### src/rtl/mod_pkg.sv
// Shared types and constants for the byte-to-serial modulator.
// Frame timing defaults assume a 50 MHz system clock.
package mod_pkg;
  typedef enum logic {
    IDLE  = 1'b0,
    SHIFT = 1'b1
  } mod_state_t;

  localparam int MOD_DEFAULT_BIT_CYCLES = 25000;
  localparam int MOD_NBITS = 8;
  localparam int MOD_FRAME_CYCLES =
    MOD_NBITS * MOD_DEFAULT_BIT_CYCLES;
endpackage

### src/rtl/mod_serializer_if.sv
// Byte handshake plus serial line bundle for mod_serializer.
// master = byte source / line observer, slave = the modulator.
interface mod_serializer_if;
  import mod_pkg::*;

  logic [MOD_NBITS-1:0] data;
  logic                 load;
  logic                 ready;
  logic                 busy;
  logic                 NEW_BYTE;
  logic                 signal;

  modport master (
    output data, load,
    input  ready, busy, NEW_BYTE, signal
  );

  modport slave (
    input  data, load,
    output ready, busy, NEW_BYTE, signal
  );
endinterface

### src/rtl/mod_bit_timer.sv
// Bit slot timer: counts 0..BIT_CYCLES-1 while enabled and
// pulses tick on the last count of each slot.
module mod_bit_timer #(
  parameter int BIT_CYCLES = 25000
) (
  input  logic clk,
  input  logic rst,
  input  logic clr,
  input  logic en,
  output logic tick
);
  localparam int W = $clog2(BIT_CYCLES);
  localparam logic [W-1:0] LAST = W'(BIT_CYCLES - 1);

  logic [W-1:0] r_cnt;

  assign tick = en & (r_cnt == LAST);

  always_ff @(posedge clk) begin
    if (rst | clr)
      r_cnt <= '0;
    else if (en)
      r_cnt <= tick ? '0 : r_cnt + 1'b1;
  end
endmodule

### src/rtl/mod_serializer.sv
// Byte-to-serial modulator, MSB first, NEW_BYTE marks bit 7.
// Define MOD_REPEAT_EN to retransmit the last byte when idle.
module mod_serializer
  import mod_pkg::*;
#(
  parameter int BIT_CYCLES = MOD_DEFAULT_BIT_CYCLES,
  parameter int NBITS      = MOD_NBITS
) (
  input  logic            clk,
  input  logic            rst,
  mod_serializer_if.slave bus
);
  localparam int IW = $clog2(NBITS);
  localparam logic [IW-1:0] IDX_TOP = IW'(NBITS - 1);

  mod_state_t       r_state;
  logic [NBITS-1:0] r_shreg;
  logic [IW-1:0]    r_idx;
  logic             r_new_byte;
`ifdef MOD_REPEAT_EN
  logic [NBITS-1:0] r_copy;
`endif

  logic w_shift;
  logic w_tick;
  logic w_frame_end;
  logic w_ready;
  logic w_accept;

  assign w_shift     = (r_state == SHIFT);
  assign w_frame_end = w_tick & (r_idx == '0);
  assign w_ready     = ~rst & (~w_shift | w_frame_end);
  assign w_accept    = bus.load & w_ready;

  mod_bit_timer #(
    .BIT_CYCLES(BIT_CYCLES)
  ) u_timer (
    .clk  (clk),
    .rst  (rst),
    .clr  (w_accept),
    .en   (w_shift),
    .tick (w_tick)
  );

  always_ff @(posedge clk) begin
    if (rst) begin
      r_state    <= IDLE;
      r_shreg    <= '0;
      r_idx      <= '0;
      r_new_byte <= 1'b0;
`ifdef MOD_REPEAT_EN
      r_copy     <= '0;
`endif
    end else if (w_accept) begin
      r_state    <= SHIFT;
      r_shreg    <= bus.data;
      r_idx      <= IDX_TOP;
      r_new_byte <= 1'b1;
`ifdef MOD_REPEAT_EN
      r_copy     <= bus.data;
`endif
    end else if (w_frame_end) begin
`ifdef MOD_REPEAT_EN
      r_shreg    <= r_copy;
      r_idx      <= IDX_TOP;
      r_new_byte <= 1'b1;
`else
      // last shift leaves shreg zero, so signal idles low
      r_state    <= IDLE;
      r_shreg    <= {r_shreg[NBITS-2:0], 1'b0};
      r_new_byte <= 1'b0;
`endif
    end else if (w_tick) begin
      r_shreg    <= {r_shreg[NBITS-2:0], 1'b0};
      r_idx      <= r_idx - 1'b1;
      r_new_byte <= 1'b0;
    end
  end

  assign bus.ready    = w_ready;
  assign bus.busy     = w_shift;
  assign bus.NEW_BYTE = r_new_byte;
  assign bus.signal   = r_shreg[NBITS-1];
endmodule

### src/flat_wrapper.sv
// flat-port wrapper written by rule: the top's interface ports become plain ports
module mod_serializer_flat import mod_pkg::*;
#(
  parameter int BIT_CYCLES = MOD_DEFAULT_BIT_CYCLES,
  parameter int NBITS      = MOD_NBITS
)
  (clk, rst, bus_data, bus_load, bus_ready, bus_busy, bus_NEW_BYTE, bus_signal);
  mod_serializer_if bus_i ();
  input  logic clk;
  input  logic rst;
  input wire logic [$bits(bus_i.data)-1:0] bus_data;
  input wire logic [$bits(bus_i.load)-1:0] bus_load;
  output wire logic [$bits(bus_i.ready)-1:0] bus_ready;
  output wire logic [$bits(bus_i.busy)-1:0] bus_busy;
  output wire logic [$bits(bus_i.NEW_BYTE)-1:0] bus_NEW_BYTE;
  output wire logic [$bits(bus_i.signal)-1:0] bus_signal;
  assign bus_i.data = bus_data;
  assign bus_i.load = bus_load;
  assign bus_ready = bus_i.ready;
  assign bus_busy = bus_i.busy;
  assign bus_NEW_BYTE = bus_i.NEW_BYTE;
  assign bus_signal = bus_i.signal;
  mod_serializer #(.BIT_CYCLES(BIT_CYCLES), .NBITS(NBITS)) u_core (.clk(clk), .rst(rst), .bus(bus_i));
endmodule
### config.mk
export PLATFORM = ihp-sg13g2
export DESIGN_NAME = mod_serializer_flat
export DESIGN_NICKNAME = d
export VERILOG_FILES = /design/src/rtl/mod_pkg.sv /design/src/rtl/mod_serializer_if.sv /design/src/rtl/mod_bit_timer.sv /design/src/rtl/mod_serializer.sv /design/src/flat_wrapper.sv
export SDC_FILE = /design/constraint.sdc
export NUM_CORES = 1
export LEC_CHECK = 0
export BUFFER_PORTS_ARGS = -buffer_cell sg13g2_buf_4
export CORE_AREA = 35 35 115 118
export DETAILED_ROUTE_END_ITERATION = 8
export DIE_AREA = 0 0 150 153
export PLACE_DENSITY = 0.61
export SYNTH_ARGS = -nofsm -noshare
export SYNTH_HDL_FRONTEND = slang
export SYNTH_SLANG_ARGS = --single-unit
### constraint.sdc
create_clock -name clk -period 1.35 [get_ports clk]
set_input_delay 0.135 -clock clk [delete_from_list [all_inputs] [get_ports clk]]
set_output_delay 0.135 -clock clk [all_outputs]
set_load 0.01 [all_outputs]
Word-level counts from Yosys, hierarchy flattened

Cells that the tools add are included.
W data, S select, Z words.

$add $sub $neg: 2
Equality and inequality tests: 2
Mux-type cells: 12
Bitwise logic cells: 8
Reductions and logical operators: 5

Operators by type and width:

| kind                    | count |
|---|---|
| $mux W8                 | 3 |
| $add A15 B1 Y15 const B | 1 |
| $eq A15 B15 Y1 const B  | 1 |
| $mux W15                | 1 |
| $mux W3                 | 3 |
| $mux W1                 | 5 |
| $and A1 B1 Y1           | 4 |
| $reduce_bool A2 Y1      | 2 |
| $logic_not A3 Y1        | 1 |
| $reduce_bool A3 Y1      | 1 |
| $sub A3 B1 Y3 const B   | 1 |
| $ne A2 B2 Y1 const B    | 1 |
| $not A1 Y1              | 2 |
| $or A1 B1 Y1            | 2 |
| $reduce_and A2 Y1       | 1 |

Flip-flop bits (word level): 28
Input port bits: 11
Output and inout bits: 4
Logic and storage cells: 34

Logic depth before layout (Yosys ltp)

Gate-level depths: netlist of the first run.

Depth in word-level cells: 8
Depth in mapped cells: 7
Depth with buffers taken out: 6

Modules after synthesis

Synthesis of the first run repeated with hierarchy kept, for this count alone.

Cell total of the unflattened synthesis: 159
Area total of the unflattened synthesis: 2,708.9 um2

Modules (own cells, without submodules):

| module         | instances | cells each | area an instance (um2) | sequential area each (um2) |
|---|---|---|---|---|
| mod_bit_timer  | 1         | 85         | 1,420.7                | 734.8 |
| mod_serializer | 1         | 74         | 1,288.2                | 636.9 |

Worst setup path after synthesis of the first run

No wires, ideal clock.

Path type: register to register
From: register u_core.r_state (netlist: u_core.bus.busy)
To: register u_core.r_shreg[2]
Library setup time: 0.119 ns
Data arrival time: 1.287 ns
Data required time: 1.231 ns
Path slack: -0.056 ns
Cell stages (with the launch flop): 7
Path buffers: 0
Period minus slack after synthesis: 1.406 ns
Cells stage by stage: dfrbpq_1 and3_2 and2_2 nand4_1 a21oi_2 mux2_1 a21o_1

Word-level cells in the longest chain between the ends: 6
Elaborated cells on any way between the ends: 9
Those cells by class: mux (2); bitwise (6); reduce/logical (1)

Ends and longest elaborated chain:

| what                                                    | line                 | RTL |
|---|---|---|
| start, declared                                         | mod_serializer.sv:16 | `mod_state_t r_state;` |
| start signal, assigned                                  | mod_serializer.sv:47 | `r_state <= IDLE;` |
| start signal, assigned                                  | mod_serializer.sv:55 | `r_state <= SHIFT;` |
| start signal, assigned                                  | mod_serializer.sv:69 | `r_state <= IDLE;` |
| $and A1 B1 Y1                                           | mod_bit_timer.sv:17  | `assign tick = en & (r_cnt == LAST);` |
| $and A1 B1 Y1                                           | mod_serializer.sv:31 | `assign w_frame_end = w_tick & (r_idx == '0);` |
| $or A1 B1 Y1                                            | mod_serializer.sv:32 | `assign w_ready = ~rst & (~w_shift \| w_frame_end);` |
| $and A1 B1 Y1                                           | mod_serializer.sv:32 |  |
| $and A1 B1 Y1                                           | mod_serializer.sv:33 | `assign w_accept = bus.load & w_ready;` |
| $reduce_bool A3 Y1 (no line) or $mux W8 (tied branches) | -                    |  |
| end signal, assigned                                    | mod_serializer.sv:56 | `r_shreg <= bus.data;` |
| end signal, assigned                                    | mod_serializer.sv:70 | `r_shreg <= {r_shreg[NBITS-2:0], 1'b0};` |
| end signal, assigned                                    | mod_serializer.sv:74 | `r_shreg <= {r_shreg[NBITS-2:0], 1'b0};` |
| end, declared                                           | mod_serializer.sv:17 | `logic [NBITS-1:0] r_shreg;` |

Several ways; a longest one is shown, not always the timed one.
A chain may end at the register's enable or synchronous reset.

Worst setup path after layout of the first run

From: register u_core.u_timer.r_cnt[0]
To: register u_core.r_shreg[4]

Word-level cells in the longest chain between the ends: 7
Elaborated cells on any way between the ends: 9
Those cells by class: eq/ne (1); mux (2); bitwise (5); reduce/logical (1)

Ends and longest elaborated chain:

| what                                                    | line                 | RTL |
|---|---|---|
| start, declared                                         | mod_bit_timer.sv:15  | `logic [W-1:0] r_cnt;` |
| start signal, assigned                                  | mod_bit_timer.sv:23  | `r_cnt <= tick ? '0 : r_cnt + 1'b1;` |
| $eq A15 B15 Y1 *                                        | mod_bit_timer.sv:17  |  |
| $and A1 B1 Y1 *                                         | mod_bit_timer.sv:17  |  |
| $and A1 B1 Y1                                           | mod_serializer.sv:31 |  |
| $or A1 B1 Y1                                            | mod_serializer.sv:32 |  |
| $and A1 B1 Y1                                           | mod_serializer.sv:32 |  |
| $and A1 B1 Y1                                           | mod_serializer.sv:33 |  |
| $reduce_bool A3 Y1 (no line) or $mux W8 (tied branches) | -                    |  |

Mark *: on every way between the ends. The rest lies on a longest branch, timed or not.

==> metrics.md, run 1 <==
| Metric | Value |
|---|---|
| Diode count | `0` |
| Fin crit share | `99.0%` |
| Achievable frequency | `about 750 MHz` |
| Vias in the first global route | `1105` |
| Clock Latency Late Sink | `0.20 ns` |
| XOR/XNOR share of the synthesized area | `a little under a tenth` |
| Area of the core | `between 0.006 and 0.007 sq mm` |
| Worst-path clk slew | `roughly 0.05 ns` |
| Top cell types by occurrence after synthesis | `dfrbpq_1 (28), nor2_1 (22), xnor2_1 (11)` |
| Clock skew | `0.00487 ns` |
| Post-Syn Area | `0.00255 sq mm` |
| Hold path depth | `2` |
| YS warnings | `1` |
| Mux contribution to synthesized area | `under 10%` |
| Worst slew pin tran | `approximately 0.21 ns` |
| Worst Path Buf+Inv | `2` |
| TritonCTS Sinks | `28` |
| Post-synth top flop | `dfrbpq_1` |
| First-pass GRT wire length | `about 6400 um` |
| Largest net degree at the start of global routing | `9` |
| RR Startpoint | `u_core.u_timer.r_cnt[0]` |
| Nets | `approximately 210` |
| GRT Overall Usage | `under 10%` |
| Crit Path Class | `register to register` |
| # hold bufs at CTS | `0` |
| Cell with the most instances after synthesis | `dfrbpq_1` |
| Vias | `1035` |
| Max Cap Violations | `0` |
| Area taken by multi-input logic gates | `~0.0011 sq mm` |
| Worst r2r dst | `u_core.r_shreg[4]` |
| Tapcells | `0` |
| Req. time, crit path | `~1.4 ns` |
| Root buffer cell | `buf_4` |
| Area delta synth->final | `25.0%` |
| Grt total ovfl | `0` |
| Crit path largest cell delay | `~0.21 ns` |
| Ports | `15` |
| Power Density | `~500 mW/mm^2` |
| Final wirelength | `3990 um` |
| Critical Path, Cell by Cell | `and3_2 > and2_2 > nand4_1 > buf_1 > a21oi_2 > buf_8 > mux2_1 > a21o_1` |
| Leakage | `approximately 210 nW` |
| Slew HR | `roughly 90%` |
| CTS tree | `built` |
| Final core occ | `50.3%` |
| Layout fillers | `374` |
| CTS H-Tree Depth | `2` |
| Post-Syn Area per Cell | `roughly 18 sq um` |
| Crit path max-delay cell type | `dfrbpq_1` |
| Area occupied by registers | `about 0.0014 sq mm` |
| Post-route ant nets | `0` |
| Row count | `21` |
| Synth top area cells | `dfrbpq_1 (54%), mux2_1 (7.1%), nor2_1 (6.3%)` |
| # DRC | `0` |
| Synthesized flop and latch total | `28` |
| R2R setup slack | `0.01 ns` |
| Gp weighted congestion | `around 0.48` |
| Metal3 WL post-DR | `~1800 um` |
| Initial DRT Pass Iterations | `3` |
| Final WS setup | `between 0.01 and 0.015 ns` |
| Crit path max-delay family | `simple AND/OR/NAND/NOR gates` |
| Vias per cell | `between 5 and 6` |
| Setup WS pre-CTS | `about 0.047 ns` |
| Initial Util | `40.2%` |
| Final number of hold-violating endpoints | `0` |
| Hold path endpoint | `u_core.r_idx[0]` |
| Initial antenna violation count | `0` |
| Sequential element share of the synthesized area | `53.9%` |
| Tmin final | `approximately 1.3 ns` |
| Status | `complete, no violations` |
| Critical Path Sink Type | `register` |
| Complex-gate fraction of the synthesized area | `6.13%` |
| Slew Limit Fails | `0` |
| DR WL Metal4 | `about 20 um` |
| Worst VDD drop | `~0.005 V` |
| Wire per inst | `19.7 um` |
| Largest family of logic cells by synthesized area | `simple AND/OR/NAND/NOR gates` |
| Count of cell types in the netlist | `26` |
| Max-fanout violation count | `0` |
| Port bufs | `14` |
| Die Wd | `around 150 um` |
| Simple logic cell fraction of the synthesized area | `between 20% and 30%` |
| Num CTS Buffers | `5` |
| Max Root-Sink Buffers | `2` |
| CP startpoint kind | `register` |
| Dominant cell type by area after synthesis | `dfrbpq_1` |
| Worst EP arrival | `1.43 ns` |
| Die extent in y | `roughly 150 um` |
| DRT Metal2 WL | `2210 um` |
| Worst hold path type | `input port to register` |
| Top layer in use | `Metal4` |
| RSZ-0062 raised after global routing | `true` |
| Final HPWL DP | `3190 um` |
| Die area | `between 0.02 and 0.025 sq mm` |
| Final setup vio count | `0` |
| Hold Startpoint | `rst` |
| Share of cells above drive strength 1 | `~16%` |
| Yosys top cell area share | `53.9%` |
| Total Power | `around 1.6 mW` |
| Cells on worst reg2reg path | `8` |
| Maximum fanout along the worst path | `8` |
| Initial drt markers | `20` |
| Cell count after synthesis | `~140` |
metrics by stage:
step	TNS, ns	cells	hold WS [ns]	instance area (sq um)
final	0	202	0.0931	3180
after floorplan	0	166	0.251	2740
after CTS	0	196	0.0854	3130
after detailed placement	0	187	0.290	3020
after global routing	-0.503	202	0.0872	3180
after global placement	0	187	0.290	3020
timing repair:
item | in CTS | in global routing
setup endpoints to repair | 1 | 10
pin swaps | 2 | 4
resized for setup | 1 | 4
setup buffers | 1 | 6
how the worst max path moves through the flow:
| stage | start | endpoint | slack, ns | depth (start not counted) |
|---|---|---|---|---|
| 5_1_grt | u_core.u_timer.r_cnt[4] | u_core.r_shreg[4] | -0.08 | 8 |
| 2_1_floorplan | u_core.bus.busy | u_core.r_shreg[2] | 0.02 | 6 |
| 6_report | u_core.u_timer.r_cnt[0] | u_core.r_shreg[4] | 0.01 | 8 |
| 3_5_place_dp | u_core.u_timer.r_cnt[8] | u_core.r_shreg[4] | 0.05 | 7 |
| 4_1_cts | u_core.u_timer.r_cnt[13] | u_core.r_shreg[4] | 0.005 | 8 |
| 3_3_place_gp | u_core.u_timer.r_cnt[8] | u_core.r_shreg[5] | 0.09 | 7 |
where the power goes:
group          switching (mW)  internal, mW
logic                  0.0476        0.0539
registers             0.00916          1.15
clock network           0.172         0.162
total                   0.229          1.36
cells by family (layout without fill, tap and decap cells):
logic type,after synthesis,in the layout
AO/OA/AOI/OAI,14,14
buffers and inverters,10,46
flip-flops,28,28
AND/OR/NAND/NOR,60,60
XOR/XNOR,16,16
other,1,28
multiplexers,10,10
registers in the layout, indices dropped and copies added, names as in the netlist:
| name | cells |
|---|---|
| u_core.bus.NEW_BYTE | 1 |
| u_core.u_timer.r_cnt | 15 |
| u_core.r_idx | 3 |
| u_core.r_shreg | 8 |
| u_core.bus.busy | 1 |
layout by cell type, fill, tap and decap left out, types with 3 or more instances in the layout:
cell type / synthesis / layout
a21o_1: 6 / 6
a21oi_1: 4 / 3
and2_1: 5 / 5
buf_1: 3 / 17
buf_4: 0 / 20
dfrbpq_1: 28 / 24
dfrbpq_2: 0 / 4
inv_1: 7 / 7
mux2_1: 10 / 10
nand2_1: 8 / 7
nand2b_1: 5 / 5
nor2_1: 22 / 22
nor2b_1: 3 / 3
nor3_1: 5 / 5
tiehi: 1 / 28
xnor2_1: 11 / 11
xor2_1: 5 / 5
routing by layer:
metal,track usage [%],vias up
Metal5,0,-
Metal2,5.93,449
Metal1,-,582
Metal3,4.14,4
Metal4,0,0
cell type report:
cell class	instances	area share, %
Multi-Input combinational cell	100	35.1
Timing Repair Buffer	31	11.1
Sequential cell	28	43.3
Inverter	7	1.20
Tie cell	28	6.39
Clock buffer	8	2.96
worst register-to-register path, stage by stage, from the launching register on:
cell and delay [ns]:
dfrbpq_1 0.21, and3_2 0.17, and2_2 0.14, nand4_1 0.14, buf_1 0.11, a21oi_2 0.08, buf_8 0.11, mux2_1 0.16
a21o_1 0.12
Power figures use the tool's default switching activity.
==> run 2: changes to the inputs <==
- BUFFER_PORTS_ARGS: -buffer_cell sg13g2_buf_4 -> -buffer_cell sg13g2_buf_2
- CAP_MARGIN: not set -> 0
==> run 2 against run 1 <==
Power down 0.51%. Flip-flop and latch count unchanged. Fmax up 2.7%. Critical path depth unchanged. Global-route usage down 0.10 points. Combinational power down 8%. Wire length down 1.8%. Critical path type unchanged. Largest cell class unchanged. Highest routed layer unchanged.
==> metrics.md, run 2 (same netlist as run 1, synthesis figures left out) <==
| Metric | Value |
|---|---|
| Worst hold path type | `input port to register` |
| Max Cap Violations | `0` |
| Max Root-Sink Buffers | `2` |
| Critical Path, Cell by Cell | `and3_2 > and2_2 > nand4_1 > buf_1 > a21oi_2 > buf_8 > mux2_1 > a21o_1` |
| Crit Path Class | `register to register` |
| Largest net degree at the start of global routing | `9` |
| Diode count | `0` |
| Tmin final | `about 1.3 ns` |
| Post-route ant nets | `0` |
| Die Wd | `150 um` |
| Ports | `15` |
| Final number of hold-violating endpoints | `0` |
| Leakage | `~210 nW` |
| Fin crit share | `between 90% and 100%` |
| Initial antenna violation count | `0` |
| Vias per cell | `approximately 5` |
| Grt total ovfl | `0` |
| First-pass GRT wire length | `6060 um` |
| Root buffer cell | `buf_4` |
| Slew Limit Fails | `0` |
| Req. time, crit path | `about 1.4 ns` |
| Vias | `977` |
| Vias in the first global route | `1049` |
| TNS Setup | `0 ns` |
| Max-fanout violation count | `0` |
| GRT Overall Usage | `2.37%` |
| Wire per inst | `just under 20 um` |
| Initial drt markers | `23` |
| Slew HR | `a little under nine tenths` |
| Final setup vio count | `0` |
| # DRC | `0` |
| Share of cells above drive strength 1 | `~18%` |
| Die extent in y | `153 um` |
| Status | `complete, no violations` |
| Worst slew pin tran | `~0.36 ns` |
| Die area | `roughly 0.023 sq mm` |
| Achievable frequency | `slightly below 800 MHz` |
| Nets | `approximately 210` |
| Port bufs | `14` |
| TritonCTS Sinks | `28` |
| Worst VDD drop | `0.00475 V` |
| RSZ-0062 raised after global routing | `true` |
| Final core occ | `around half` |
| Clock Latency Late Sink | `around 0.2 ns` |
| Layout Cells excl Fill | `198` |
| Row count | `21` |
| Initial DRT Pass Iterations | `4` |
| Initial Util | `between 40 and 50%` |
| Area delta synth->final | `21.0%` |
| Tapcells | `0` |
| Clock skew | `approximately 0.0049 ns` |
| CP startpoint kind | `register` |
| Crit path largest cell delay | `0.20 ns` |
| Critical Path Sink Type | `register` |
| Area taken by multi-input logic gates | `about 0.0011 sq mm` |
| Gp weighted congestion | `slightly below 0.5` |
| # hold bufs at CTS | `0` |
| Final HPWL DP | `about 3200 um` |
| Layout fillers | `381` |
| Worst EP arrival | `between 1 and 1.5 ns` |
| Area occupied by registers | `about 0.0014 sq mm` |
| Final wirelength | `between 3000 and 4000 um` |
| Crit path max-delay cell type | `dfrbpq_2` |
| Most frequent cells in the layout | `tiehi (28), nor2_1 (22), dfrbpq_1 (21), buf_2 (15), buf_1 (13)` |
| Most common cell after layout, fill and taps aside | `tiehi` |
| CTS tree | `built` |
| Area of the core | `around 0.0063 sq mm` |
| Largest registers | `u_core.u_timer.r_cnt: 15 flops, u_core.r_shreg: 8 flops, u_core.r_idx: 3 flops` |
| Worst-path clk slew | `around 0.050 ns` |
| Num CTS Buffers | `5` |
| Post-placement cell count | `~190` |
| Power Density | `514 mW/mm^2` |
| Max FFs per register | `15` |
| Largest register by flop count | `u_core.u_timer.r_cnt` |
| CTS H-Tree Depth | `2` |
| Maximum fanout along the worst path | `7` |
-- run 2: layer usage --
metal / vias up / share of wire [%] / routed length [um] / track usage [%]
Metal1: 573 / - / - / -
Metal2: 396 / 54 / 2130 / 5.24
Metal3: 8 / 44 / 1710 / 4.32
Metal4: 0 / 1.9 / 76 / 0
Metal5: - / 0 / 0 / 0
-- run 2: path summary, 6_finish.rpt --
path | startpoint | to | slack [ns] | depth (start not counted)
min | rst | u_core.r_shreg[6] | 0.09 | 2
min reg2reg | u_core.r_shreg[0] | u_core.r_shreg[0] | 0.31 | 2
max reg2reg | u_core.u_timer.r_cnt[0] | u_core.r_shreg[4] | 0.05 | 8
max | u_core.u_timer.r_cnt[0] | u_core.r_shreg[4] | 0.05 | 8
-- run 2: where the power goes --
| part | total, mW | internal (mW) | switching (mW) |
|---|---|---|---|
| registers | 1.16 | 1.15 | 0.00872 |
| clock network | 0.334 | 0.162 | 0.172 |
| logic | 0.0931 | 0.0448 | 0.0483 |
| total | 1.58 | 1.35 | 0.229 |
-- run 2: stage by stage --
| stage | hold WS [ns] | area (sq um) | total power, mW | setup WS (ns) |
|---|---|---|---|---|
| after global placement | 0.294 | 2930 | 1.26 | 0.0651 |
| after global routing | 0.0824 | 3080 | 1.63 | -0.0360 |
| after floorplan | 0.251 | 2740 | 1.23 | 0.0159 |
| after CTS | 0.0834 | 3050 | 1.60 | 0.0110 |
| final | 0.0908 | 3080 | 1.58 | 0.0489 |
| after detailed placement | 0.297 | 2930 | 1.26 | 0.0376 |
-- run 2: worst max-delay path: cells and delay by family, from the launching register on --
| kind | cells | cell delay [ns] |
|---|---|---|
| AND/OR/NAND/NOR | 3 | 0.43 |
| buffers and inverters | 2 | 0.21 |
| flip-flops | 1 | 0.20 |
| AO/OA/AOI/OAI | 2 | 0.20 |
| multiplexers | 1 | 0.16 |
-- run 2: area by class of cell --
cell class	instances	share of cell area, %
Inverter	7	1.24
Tie cell	28	6.60
Multi-Input combinational cell	100	36.1
Timing Repair Buffer	27	8.01
Sequential cell	28	45.0
Clock buffer	8	3.06
-- run 2: what timing repair did --
action | CTS | global route
resized for setup | 2 | 6
setup endpoints to repair | 1 | 9
setup buffers | 1 | 3
pin swaps | 0 | 4
==> run 3: changes to the inputs <==
- CORE_AREA: 35 35 115 118 -> 35 35 117 120
- CTS_BUF_LIST: not set -> sg13g2_buf_2
- DIE_AREA: 0 0 150 153 -> 0 0 152 155
- PLACE_DENSITY: 0.61 -> 0.58
==> run 3 against run 2 <==
Critical path depth stayed put. Combinational power is 1% lower. Fmax is 0.39% lower. Register-to-register slack hardly changed. Largest cell class unchanged. Via count is 4.8% higher.
==> metrics.md, run 3 (same netlist as run 1, synthesis figures left out) <==
| Metric | Value |
|---|---|
| Status | `complete, no violations` |
| Initial DRT Pass Iterations | `4` |
| Most common cell after layout, fill and taps aside | `tiehi` |
| Area taken by multi-input logic gates | `about 0.0011 sq mm` |
| GRT Overall Usage | `2.50%` |
| Power Density | `492 mW/mm^2` |
| Die area | `between 0.02 and 0.025 sq mm` |
| TNS Setup | `0 ns` |
| Fin Hold WS | `about 0.080 ns` |
| Global route hottest layer | `Metal2` |
| Ports | `15` |
| Achievable frequency | `between 700 and 800 MHz` |
| Largest register by flop count | `u_core.u_timer.r_cnt` |
| Fin crit share | `a little over nine tenths` |
| Area of the core | `about 0.0065 sq mm` |
| Area occupied by registers | `0.00139 sq mm` |
| Nets | `between 200 and 250` |
| Total Power | `~1.5 mW` |
| Root buffer cell | `buf_2` |
| Max Cap Violations | `0` |
| Slew HR | `between 80 and 90%` |
| TritonCTS Sinks | `28` |
| Most frequent cells in the layout | `tiehi (28), buf_2 (23), nor2_1 (22), dfrbpq_1 (19), buf_1 (15)` |
| Gp weighted congestion | `0.498` |
| CP startpoint kind | `register` |
| Dpl cell area | `0.00293 sq mm` |
| Post-route ant nets | `0` |
| Clock skew | `roughly 0.013 ns` |
| Metal2 usage | `5.86%` |
| Maximum fanout along the worst path | `8` |
| Tmin final | `1.31 ns` |
| Final core occ | `48.2%` |
| Row count | `21` |
| Metal3 Use GR | `~4.3%` |
| Die Wd | `roughly 150 um` |
| CTS H-Tree Depth | `2` |
| Largest registers | `u_core.u_timer.r_cnt: 15 flops, u_core.r_shreg: 8 flops, u_core.r_idx: 3 flops` |
| Worst VDD drop | `0.00276 V` |
| Final HPWL DP | `approximately 3400 um` |
| Clock Latency Late Sink | `around 0.22 ns` |
| CTS tree | `built` |
| Critical Path Sink Type | `register` |
| Max FFs per register | `15` |
| # DRC | `0` |
| Final number of hold-violating endpoints | `0` |
| Worst slew pin tran | `about 0.33 ns` |
| Vias per cell | `about 5.0` |
| Initial antenna violation count | `0` |
| Cells on worst reg2reg path | `8` |
| Final setup vio count | `0` |
| Initial Util | `between 30% and 40%` |
| Crit Path Class | `register to register` |
| Hold path depth | `2` |
| Tapcells | `0` |
| Leakage | `approximately 220 nW` |
| Num CTS Buffers | `5` |
| Req. time, crit path | `1.46 ns` |
| RSZ-0062 raised after global routing | `true` |
| Worst-path clk slew | `0.08 ns` |
| Initial drt markers | `46` |
| Worst EP arrival | `1.41 ns` |
| Share of cells above drive strength 1 | `between 20% and 30%` |
| # hold bufs at CTS | `0` |
| Final instance area | `0.00312 sq mm` |
| Die extent in y | `155 um` |
| Grt total ovfl | `0` |
| Wire per inst | `21.0 um` |
| Port bufs | `14` |
| Vias in the first global route | `roughly 1100` |
| Final wirelength | `between 4000 and 5000 um` |
| Grt Metal4 use | `0%` |
| Max-fanout violation count | `0` |
| Slew Limit Fails | `0` |
| Vias | `between 1000 and 1500` |
| First-pass GRT wire length | `roughly 6600 um` |
| Layout fillers | `400` |
| Area delta synth->final | `22.7%` |
| Diode count | `0` |
| Largest net degree at the start of global routing | `9` |
| Max Root-Sink Buffers | `2` |
| Worst hold path type | `input port to register` |
-- run 3: worst paths after layout --
check	from	endpoint	slack, ns
worst min register to register	u_core.bus.NEW_BYTE	u_core.bus.NEW_BYTE	0.33
worst max-delay path	u_core.u_timer.r_cnt[11]	u_core.r_shreg[4]	0.04
worst min-delay path	rst	u_core.bus.busy	0.08
worst max register to register	u_core.u_timer.r_cnt[11]	u_core.r_shreg[4]	0.04
-- run 3: layer usage --
layer | wire length [um] | vias to the layer above | share of wire, %
Metal3 | 1890 | 4 | 44
Metal1 | - | 579 | -
Metal4 | 10 | 0 | 0.23
Metal5 | 0 | - | 0
Metal2 | 2370 | 441 | 55
-- run 3: metrics by stage --
stage	std cells	setup slack [ns]
after floorplan	166	0.0159
after global placement	185	0.0715
after detailed placement	185	0.0439
after CTS	196	0.00364
after global routing	203	-0.0436
final	203	0.0438
-- run 3: layout make-up --
class	count	area share [%]
sequential	28	44.5
multi-input combinational	100	36.4
timing repair buffer	32	9.06
tie	28	6.51
clock buffer	8	2.32
inverter	7	1.22
-- run 3: timing repair --
item                                    CTS  global route
endpoints found under the setup margin    1            18
hold endpoints to repair                  0             0
pin swaps                                 2             5
cloned                                    0             0
setup buffers                             3             8
resized for setup                         2            12
-- run 3: worst max-delay path, cell delays in order, from the launching register on --
cell,delay [ns]
dfrbpq_2,0.21
nand2b_1,0.10
nor4_2,0.17
nand4_1,0.14
buf_1,0.11
a21oi_2,0.09
buf_8,0.11
mux2_1,0.16
a21o_1,0.12
-- run 3: report_power, final --
group          internal, mW  total, mW  switching [mW]
Combinational        0.0438     0.0921          0.0483
Sequential             1.14       1.15         0.00991
Clock                 0.117      0.296           0.179
